$ cat src/rtl/sop_sweep.sv
// sop_sweep: programmable sum-of-products truth-table sweep engine.
// Holds N_OUT minterm masks over N_IN variables. On start it walks every
// input combination in ascending order and streams the evaluated functions
// over a valid/ready handshake.
// Optional feature: define SOP_SWEEP_CNT_EN to add the ones_cnt port, which
// holds per-function counts of rows evaluating to 1 in the current sweep.
module sop_sweep #(
    parameter int N_IN  = 4,
    parameter int N_OUT = 3,
    parameter int SW    = (N_OUT > 32'sd1) ? $clog2(N_OUT) : 32'sd1,
    localparam int ROWS = 32'sd1 << N_IN
) (
    input  logic              clk,
    input  logic              rst_n,
    input  logic              cfg_we,
    input  logic [SW-1:0]     cfg_sel,
    input  logic [ROWS-1:0]   cfg_mask,
    input  logic              start,
    output logic              busy,
    output logic              done,
    output logic              out_valid,
    input  logic              out_ready,
    output logic [N_IN-1:0]   out_idx,
    output logic [N_OUT-1:0]  out_f
`ifdef SOP_SWEEP_CNT_EN
    ,
    output logic [N_OUT*(N_IN+1)-1:0] ones_cnt
`endif
);

    localparam logic [N_IN-1:0] IDX_ZERO = {N_IN{1'b0}};
    localparam logic [N_IN-1:0] IDX_LAST = {N_IN{1'b1}};
    localparam logic [N_IN-1:0] IDX_ONE  = N_IN'(1'b1);

    typedef enum logic [1:0] {
        ST_IDLE = 2'd0,
        ST_RUN  = 2'd1,
        ST_DONE = 2'd2
    } state_t;

    state_t            state_r;
    state_t            state_nxt_s;
    logic [N_IN-1:0]   idx_r;
    logic [ROWS-1:0]   mask_r [N_OUT];
    logic [31:0]       sel_ext_s;
    logic              cfg_ok_s;
    logic              start_ok_s;
    logic              accept_s;
    logic              last_row_s;

    // Qualify commands: config writes and start only take effect while idle,
    // and a selector beyond the last function is dropped.
    always_comb begin
        sel_ext_s  = 32'(cfg_sel);
        cfg_ok_s   = cfg_we && (state_r == ST_IDLE) && (sel_ext_s < 32'(N_OUT));
        start_ok_s = start && (state_r == ST_IDLE);
        accept_s   = (state_r == ST_RUN) && out_ready;
        last_row_s = (idx_r == IDX_LAST);
    end

    // State register.
    always_ff @(posedge clk) begin
        if (!rst_n) begin
            state_r <= ST_IDLE;
        end else begin
            state_r <= state_nxt_s;
        end
    end

    // Next-state logic: the sweep leaves RUN only once the last row is taken.
    always_comb begin
        state_nxt_s = state_r;
        case (state_r)
            ST_IDLE: begin
                if (start) begin
                    state_nxt_s = ST_RUN;
                end else begin
                    state_nxt_s = ST_IDLE;
                end
            end
            ST_RUN: begin
                if (out_ready && last_row_s) begin
                    state_nxt_s = ST_DONE;
                end else begin
                    state_nxt_s = ST_RUN;
                end
            end
            ST_DONE: begin
                state_nxt_s = ST_IDLE;
            end
            default: begin
                state_nxt_s = ST_IDLE;
            end
        endcase
    end

    // Status outputs decoded purely from the registered state.
    always_comb begin
        busy      = 1'b0;
        done      = 1'b0;
        out_valid = 1'b0;
        case (state_r)
            ST_IDLE: begin
                busy      = 1'b0;
                done      = 1'b0;
                out_valid = 1'b0;
            end
            ST_RUN: begin
                busy      = 1'b1;
                done      = 1'b0;
                out_valid = 1'b1;
            end
            ST_DONE: begin
                busy      = 1'b1;
                done      = 1'b1;
                out_valid = 1'b0;
            end
            default: begin
                busy      = 1'b0;
                done      = 1'b0;
                out_valid = 1'b0;
            end
        endcase
    end

    // Row index: cleared on start, advanced per accepted row, never wraps;
    // it stays on the last row through DONE and IDLE.
    always_ff @(posedge clk) begin
        if (!rst_n) begin
            idx_r <= IDX_ZERO;
        end else if (start_ok_s) begin
            idx_r <= IDX_ZERO;
        end else if (accept_s && !last_row_s) begin
            idx_r <= idx_r + IDX_ONE;
        end else begin
            idx_r <= idx_r;
        end
    end

    // Minterm mask storage; writes land on the same edge as a start, so a
    // sweep launched together with a write already sees the new mask.
    always_ff @(posedge clk) begin
        if (!rst_n) begin
            for (int k = 0; k < N_OUT; k++) begin
                mask_r[k] <= {ROWS{1'b0}};
            end
        end else begin
            for (int k = 0; k < N_OUT; k++) begin
                if (cfg_ok_s && (sel_ext_s == 32'(k))) begin
                    mask_r[k] <= cfg_mask;
                end else begin
                    mask_r[k] <= mask_r[k];
                end
            end
        end
    end

    // Function evaluation: each output is its mask bit selected by the row.
    always_comb begin
        out_idx = idx_r;
        out_f   = {N_OUT{1'b0}};
        for (int k = 0; k < N_OUT; k++) begin
            out_f[k] = mask_r[k][idx_r];
        end
    end

`ifdef SOP_SWEEP_CNT_EN
    localparam int                CNT_W   = N_IN + 1;
    localparam logic [CNT_W-1:0]  CNT_ONE = CNT_W'(1'b1);

    logic [CNT_W-1:0] cnt_r [N_OUT];

    // Ones counters: cleared when a sweep starts, bumped per accepted row
    // whose function value is 1, then held until the next start.
    always_ff @(posedge clk) begin
        if (!rst_n) begin
            for (int k = 0; k < N_OUT; k++) begin
                cnt_r[k] <= {CNT_W{1'b0}};
            end
        end else if (start_ok_s) begin
            for (int k = 0; k < N_OUT; k++) begin
                cnt_r[k] <= {CNT_W{1'b0}};
            end
        end else begin
            for (int k = 0; k < N_OUT; k++) begin
                if (accept_s && out_f[k]) begin
                    cnt_r[k] <= cnt_r[k] + CNT_ONE;
                end else begin
                    cnt_r[k] <= cnt_r[k];
                end
            end
        end
    end

    // Pack the counters, function 0 in the least significant field.
    always_comb begin
        ones_cnt = {(N_OUT*CNT_W){1'b0}};
        for (int k = 0; k < N_OUT; k++) begin
            ones_cnt[k*CNT_W +: CNT_W] = cnt_r[k];
        end
    end
`endif

endmodule

$ cat config.mk
export PLATFORM = ihp-sg13g2
export DESIGN_NAME = sop_sweep
export DESIGN_NICKNAME = d
export VERILOG_FILES = /design/src/rtl/sop_sweep.sv
export SDC_FILE = /design/constraint.sdc
export NUM_CORES = 1
export LEC_CHECK = 0
export BUFFER_PORTS_ARGS = -buffer_cell sg13g2_buf_2
export CORE_MARGIN = 20
export CORE_UTILIZATION = 39
export CTS_CLUSTER_DIAMETER = 50
export DETAILED_ROUTE_END_ITERATION = 12
export PLACE_DENSITY_LB_ADDON = 0.1
export REMOVE_ABC_BUFFERS = 1
export SKIP_LAST_GASP = 1
export SYNTH_ARGS = -nofsm -noshare
export SYNTH_HDL_FRONTEND = slang
export SYNTH_SLANG_ARGS = --single-unit
$ cat constraint.sdc
create_clock -name clk -period 1.1 [get_ports clk]
set_input_delay 0.055 -clock clk [delete_from_list [all_inputs] [get_ports clk]]
set_output_delay 0.055 -clock clk [all_outputs]
set_load 0.02 [all_outputs]
==> results_dict.tcl, run 1 <==
set metrics [dict create \
    outcome "finished, violations left" \
    violations "setup timing" \
    clock-sinks 54 \
    die_w_microns 154 \
    crit_type "register to output pin" \
    layout_commonest_cell "tiehi" \
    synthSimpleGateAreaFrac 0.165 \
    wl_metal2_mm 4.76 \
    drt_iter0_drc 60 \
    port_buffers 32 \
    leakage_nw 425 \
    synth_comb_area_leader "multiplexers" \
    syn_to_final_growth_pct 20.4 \
    drv_fanout 0 \
    mostFrequentLayoutCells "tiehi (54), dfrbpq_1 (53), buf_2 (37), and2_1 (34), buf_1 (24)" \
    synth_mux_area_frac 0.208 \
    core-area_sq_um 12500 \
    syn_avg_cell_area_sq_um 20.9 \
    clk_path_buf_depth 2 \
    grt_pass1_wl_mm 14.4 \
    hold_viol 0 \
    hpwl_mm 7.20 \
    synth_cell_types 29 \
    finalWirelength_mm 9.06 \
    p_per_area_nw_per_um2 614 \
    cp.arrival_ns 1.18 \
    rsz0062_at_grt "yes" \
    finalSetupViolations 3 \
    taps 0 \
    gp_congestion 0.495 \
    max_slew_margin 0.911 \
    die_h_microns 154 \
    antenna_left 0 \
    synth_xor_area_frac 0 \
    fmax_mhz 809 \
    cap_violations 0 \
    fin_skew_ns 0.00563 \
    cp-start-kind "register" \
    syn_inst 244 \
    drive_above_1_share 0.184 \
    cts_buffers 9 \
    ys_seq_area_frac 0.520 \
    clk_pin_slew_ns 0.05 \
    fillers 718 \
    worst_pin_slew_ns 0.224 \
    dieArea_sq_um 23800 \
    fin_ws_ns -0.136 \
    total_power_w 0.00376 \
    grt_max_degree 9 \
    synth_top_flop_cell "dfrbpq_1" \
    routed_via_density 5.45 \
    synth_seq_cells 54 \
    initial_core_util 0.408 \
    grt_remaining_overflow 0 \
    post_dp_cell_area_sq_um 5830 \
    synth_compound_area_frac 0.0549 \
    cp-end-kind "output pin" \
    period_share 1.12 \
    cp_max_fo 7 \
    first_pass_iters 4 \
    hold_class "input pin to register" \
    yosysWarningCount 1 \
    design_area_sq_um 6130 \
    report.final.slew_viol_count 0 \
    fin_nets 388 \
    vias 1988 \
    vdd_drop_max_mv 8.18 \
    syn_area_sq_um 5090 \
    route.detailed.drc 0 \
    boundaryPins 33 \
    period_needed_ns 1.24 \
    metal3_length_mm 4.26 \
    antenna_found_initial 0 \
    routed-wl-metal4_microns 34 \
    cts_tree "built" \
    r2r_setup_slack_ns 0.05 \
    grt_util_all_layers 0.0545 \
    rows 29 \
    post_drt_wl_per_cell_microns 24.8 \
    clock_latency_ns 0.24 \
    htreeDepth 3 \
    cts_root_buffer "buf_4" \
    antenna_cells 0 \
    grt_pass1_vias 2211 \
    worstPathRequired_ns 1.04 \
]
[kinds of logic after synthesis]
logic type      after synthesis
compound gates               29
buf+inv                      22
flops                        54
mux                          44
other cells                   1
simple gates                 94
[routing by layer]
layer,track usage,part of all wire
Metal3,0.0910,0.47
Metal4,0,0.0038
Metal5,0,0
Metal2,0.132,0.53
[registers in the layout, indices dropped and copies added, names as in the netlist]
register	cells
out_idx	4
mask_r	48
state_r	2
[layout make-up]
type / count / area, sq um / area share
flip-flops and latches: 54 / 2650 / 0.432
multi-input cells: 167 / 2180 / 0.356
repair buffers: 75 / 746 / 0.122
tie cells: 54 / 392 / 0.0639
clock buffers: 9 / 131 / 0.0213
inverters: 4 / 21.8 / 0.00355
clock inverters: 2 / 10.9 / 0.00178
[stage by stage]
step | cells | utilization | hold WS, ns | setup TNS [ns] | worst slack [ns]
floorplan | 279 | - | 0.142 | -12.84 | -0.404
global placement | 344 | 0.467 | 0.248 | 0 | 0.0526
detailed placement | 344 | 0.467 | 0.246 | 0 | 0.0278
CTS | 365 | 0.491 | 0.00230 | -0.407 | -0.146
global route | 365 | 0.491 | 0.000764 | -0.601 | -0.218
finish | 365 | 0.491 | 0.00375 | -0.362 | -0.136
[cell usage after synthesis (all sizes together), types with 2 or more instances]
library cell  instances  area share
dfrbpq               54        0.52
and2                 34       0.061
mux2                 32        0.12
nand2b               20       0.036
nand2                19       0.027
a21oi                18       0.032
buf                  18       0.047
mux4                 12       0.090
o21ai                 7       0.012
nor2                  6      0.0093
inv                   4      0.0043
and4                  3      0.0086
nand4                 3      0.0064
nor2b                 3      0.0061
a221oi                2      0.0057
nand3                 2      0.0036
[power by group]
group / internal (W) / switching [W]
Combinational: 0.000168 / 0.000131
Sequential: 0.00271 / 0.0000203
Clock: 0.000307 / 0.000425
Total: 0.00318 / 0.000576
[timing repair]
| item | 4_1_cts | 5_1_grt |
|---|---|---|
| endpoints found under the hold margin | 8 | 0 |
| endpoints found under the setup margin | 3 | 21 |
| hold buffers | 8 | 0 |
| pin swaps | 3 | 2 |
| cloned | 0 | 0 |
| gates resized for setup | 3 | 2 |
| setup buffers | 2 | 0 |
[critical path, cell delays in order, from the launching register on]
cell and delay (ns):
dfrbpq_2 0.23, buf_1 0.10, nand2b_1 0.05, o21ai_1 0.05
a221oi_1 0.23, a22oi_1 0.13, nand2_1 0.05, buf_2 0.11
[final timing paths]
path	from	cells past startpoint	end
max	out_idx[0]$_SDFFE_PP0P_	7	out_f[1]
min	cfg_mask[9]	3	mask_r[0][9]$_SDFFCE_PN0P_
max reg2reg	out_idx[0]$_SDFFE_PP0P_	5	state_r[1]$_SDFF_PN0_
min reg2reg	mask_r[0][9]$_SDFFCE_PN0P_	2	mask_r[0][9]$_SDFFCE_PN0P_
(Power assumes the default switching activity.)
==> run 2, diff against run 1 <==
--- a/config.mk
+++ b/config.mk
@@ -5,7 +5,7 @@
 export SDC_FILE = /design/constraint.sdc
 export NUM_CORES = 1
 export LEC_CHECK = 0
-export BUFFER_PORTS_ARGS = -buffer_cell sg13g2_buf_2
+export BUFFER_PORTS_ARGS = -buffer_cell sg13g2_buf_4
 export CORE_MARGIN = 20
 export CORE_UTILIZATION = 39
 export CTS_CLUSTER_DIAMETER = 50
==> results_dict.tcl, run 2 (synthesis results as in run 1) <==
set metrics [dict create \
    outcome "finished, violations left" \
    violations "setup timing" \
    max_slew_margin 0.907 \
    drt_iter0_drc 62 \
    cts_tree "built" \
    finalWirelength_mm 8.97 \
    boundaryPins 33 \
    crit_type "register to output pin" \
    cp-start-kind "register" \
    hold_depth 3 \
    period_share 1.15 \
    path_common_cell "mux4_1" \
    power_frac_comb 0.091 \
    cts_buffers 9 \
    syn_to_final_growth_pct 27.5 \
    die_w_microns 154 \
    taps 0 \
    fmax_mhz 792 \
    hold_class "input pin to register" \
    sequentialPowerShare 0.716 \
    post_drt_wl_per_cell_microns 23.9 \
    worstPathRequired_ns 1.04 \
    top_register "mask_r" \
    hold_viol 0 \
    htreeDepth 3 \
    dieArea_sq_um 23800 \
    grt_pass1_wl_mm 13.9 \
    clk_path_buf_depth 2 \
    port_buffers 32 \
    clock_latency_ns 0.24 \
    clock-sinks 54 \
    fin_nets 398 \
    cp.arrival_ns 1.21 \
    r2r-end "state_r[1]$_SDFF_PN0_" \
    grt_remaining_overflow 0 \
    worst_pin_slew_ns 0.233 \
    preCtsSetupSlack_ns 0.0686 \
    r2r_setup_slack_ns 0.08 \
    initial_core_util 0.408 \
    die_h_microns 154 \
    largest_reg_flops 48 \
    slowest_delay_ns 0.25 \
    cp-end-kind "output pin" \
    final-instance-count-excl-fill 375 \
    total_power_w 0.00381 \
    crit_chain "buf_8 > buf_2 > mux4_1 > mux4_1 > buf_4" \
    core-area_sq_um 12500 \
    swShare 0.154 \
    rsz0062_at_grt "yes" \
    drv_fanout 0 \
    internal_power_w 0.00323 \
    report.final.slew_viol_count 0 \
    pwr-share-clk 0.194 \
    cp_max_fo 7 \
    timing.rr.start "out_idx[0]$_SDFFE_PP0P_" \
    first_pass_iters 4 \
    gp_congestion 0.490 \
    vias 2012 \
    leakage_nw 412 \
    switchingPower_w 0.000585 \
    fin_skew_ns 0.00524 \
    routed_via_density 5.37 \
    hp-start "cfg_mask[6]" \
    vdd_drop_max_mv 7.79 \
    grt_util_all_layers 0.0527 \
    cts_root_buffer "buf_4" \
    mostFrequentLayoutCells "tiehi (54), dfrbpq_1 (53), buf_4 (45), and2_1 (34), mux2_1 (21)" \
    metal3_length_mm 4.29 \
    antenna_cells 0 \
    antenna_left 0 \
    worstRegToRegCells 6 \
    finalSetupViolations 3 \
    rows 29 \
    antenna_found_initial 0 \
    layout_commonest_cell "tiehi" \
    dpl.cell_count 341 \
    min_to "mask_r[0][6]$_SDFFCE_PN0P_" \
    clk_pin_slew_ns 0.05 \
    grt_max_degree 9 \
    routed-wl-metal4_microns 146 \
    route.detailed.drc 0 \
    p_per_area_nw_per_um2 587 \
    grt_pass1_vias 2168 \
    hpwl_mm 7.03 \
    drive_above_1_share 0.200 \
    wl_metal2_mm 4.53 \
    period_needed_ns 1.26 \
    cap_violations 0 \
    critPathSlowestCell "mux4_1" \
    fin_ws_ns -0.163 \
]
run 2: cell count changes in the layout (fill, tap and decap cells not counted), sizes merged:
cell         delta
dlygate4sd3     +8
buf             +2
run 2: how the worst max path moves through the flow:
stage	start	to	cells past startpoint
3_3_place_gp	out_idx[0]$_SDFFE_PP0P_	out_f[1]	7
6_report	out_idx[0]$_SDFFE_PP0P_	out_f[2]	5
5_1_grt	out_idx[0]$_SDFFE_PP0P_	out_f[1]	7
2_1_floorplan	state_r[0]$_SDFF_PN0_	mask_r[2][2]$_SDFFCE_PN0P_	4
4_1_cts	out_idx[0]$_SDFFE_PP0P_	out_f[1]	7
3_5_place_dp	out_idx[0]$_SDFFE_PP0P_	out_f[2]	4
run 2: critical path, delay by kind of cell (launching register included):
family / cells / cell delay (ns)
buffers and inverters: 3 / 0.29
flip-flops: 1 / 0.22
multiplexers: 2 / 0.47
run 2: power groups by stage:
| stage | clock (W) | sequential (W) | combinational (W) |
|---|---|---|---|
| after floorplan | 0 | 0.00277 | 0.000169 |
| after global placement | 0 | 0.00277 | 0.000300 |
| after detailed placement | 0 | 0.00277 | 0.000301 |
| after CTS | 0.000763 | 0.00273 | 0.000343 |
| after global routing | 0.000819 | 0.00273 | 0.000375 |
| final | 0.000738 | 0.00273 | 0.000346 |
run 2: metrics by stage:
stage	util	setup TNS, ns	instance area (sq um)	hold WS (ns)
after floorplan	-	-12.84	5240	0.142
after detailed placement	0.481	0	6000	0.235
final	0.521	-0.466	6490	0.0115
after global placement	0.481	0	6000	0.237
after global routing	0.521	-0.738	6490	0.00251
after CTS	0.518	-0.397	6460	0.00887
run 2: what timing repair did:
item,CTS,global route
hold endpoints to repair,19,0
setup buffers,3,4
hold buffers,16,0
gates cloned,0,0
pin swaps,2,3
gates resized for setup,6,4
setup endpoints to repair,3,25
run 2: layout make-up:
type                            instances  area [sq um]
Fill cell                             703          5980
Sequential cell                        54          2650
Multi-Input combinational cell        167          2180
Timing Repair Buffer                   85          1100
Tie cell                               54           392
Clock buffer                            9           131
Inverter                                4          21.8
Clock inverter                          2          10.9
run 2: layer usage:
layer,share of wire,track usage
Metal5,0,0
Metal2,0.51,0.125
Metal3,0.48,0.0899
Metal4,0.016,0
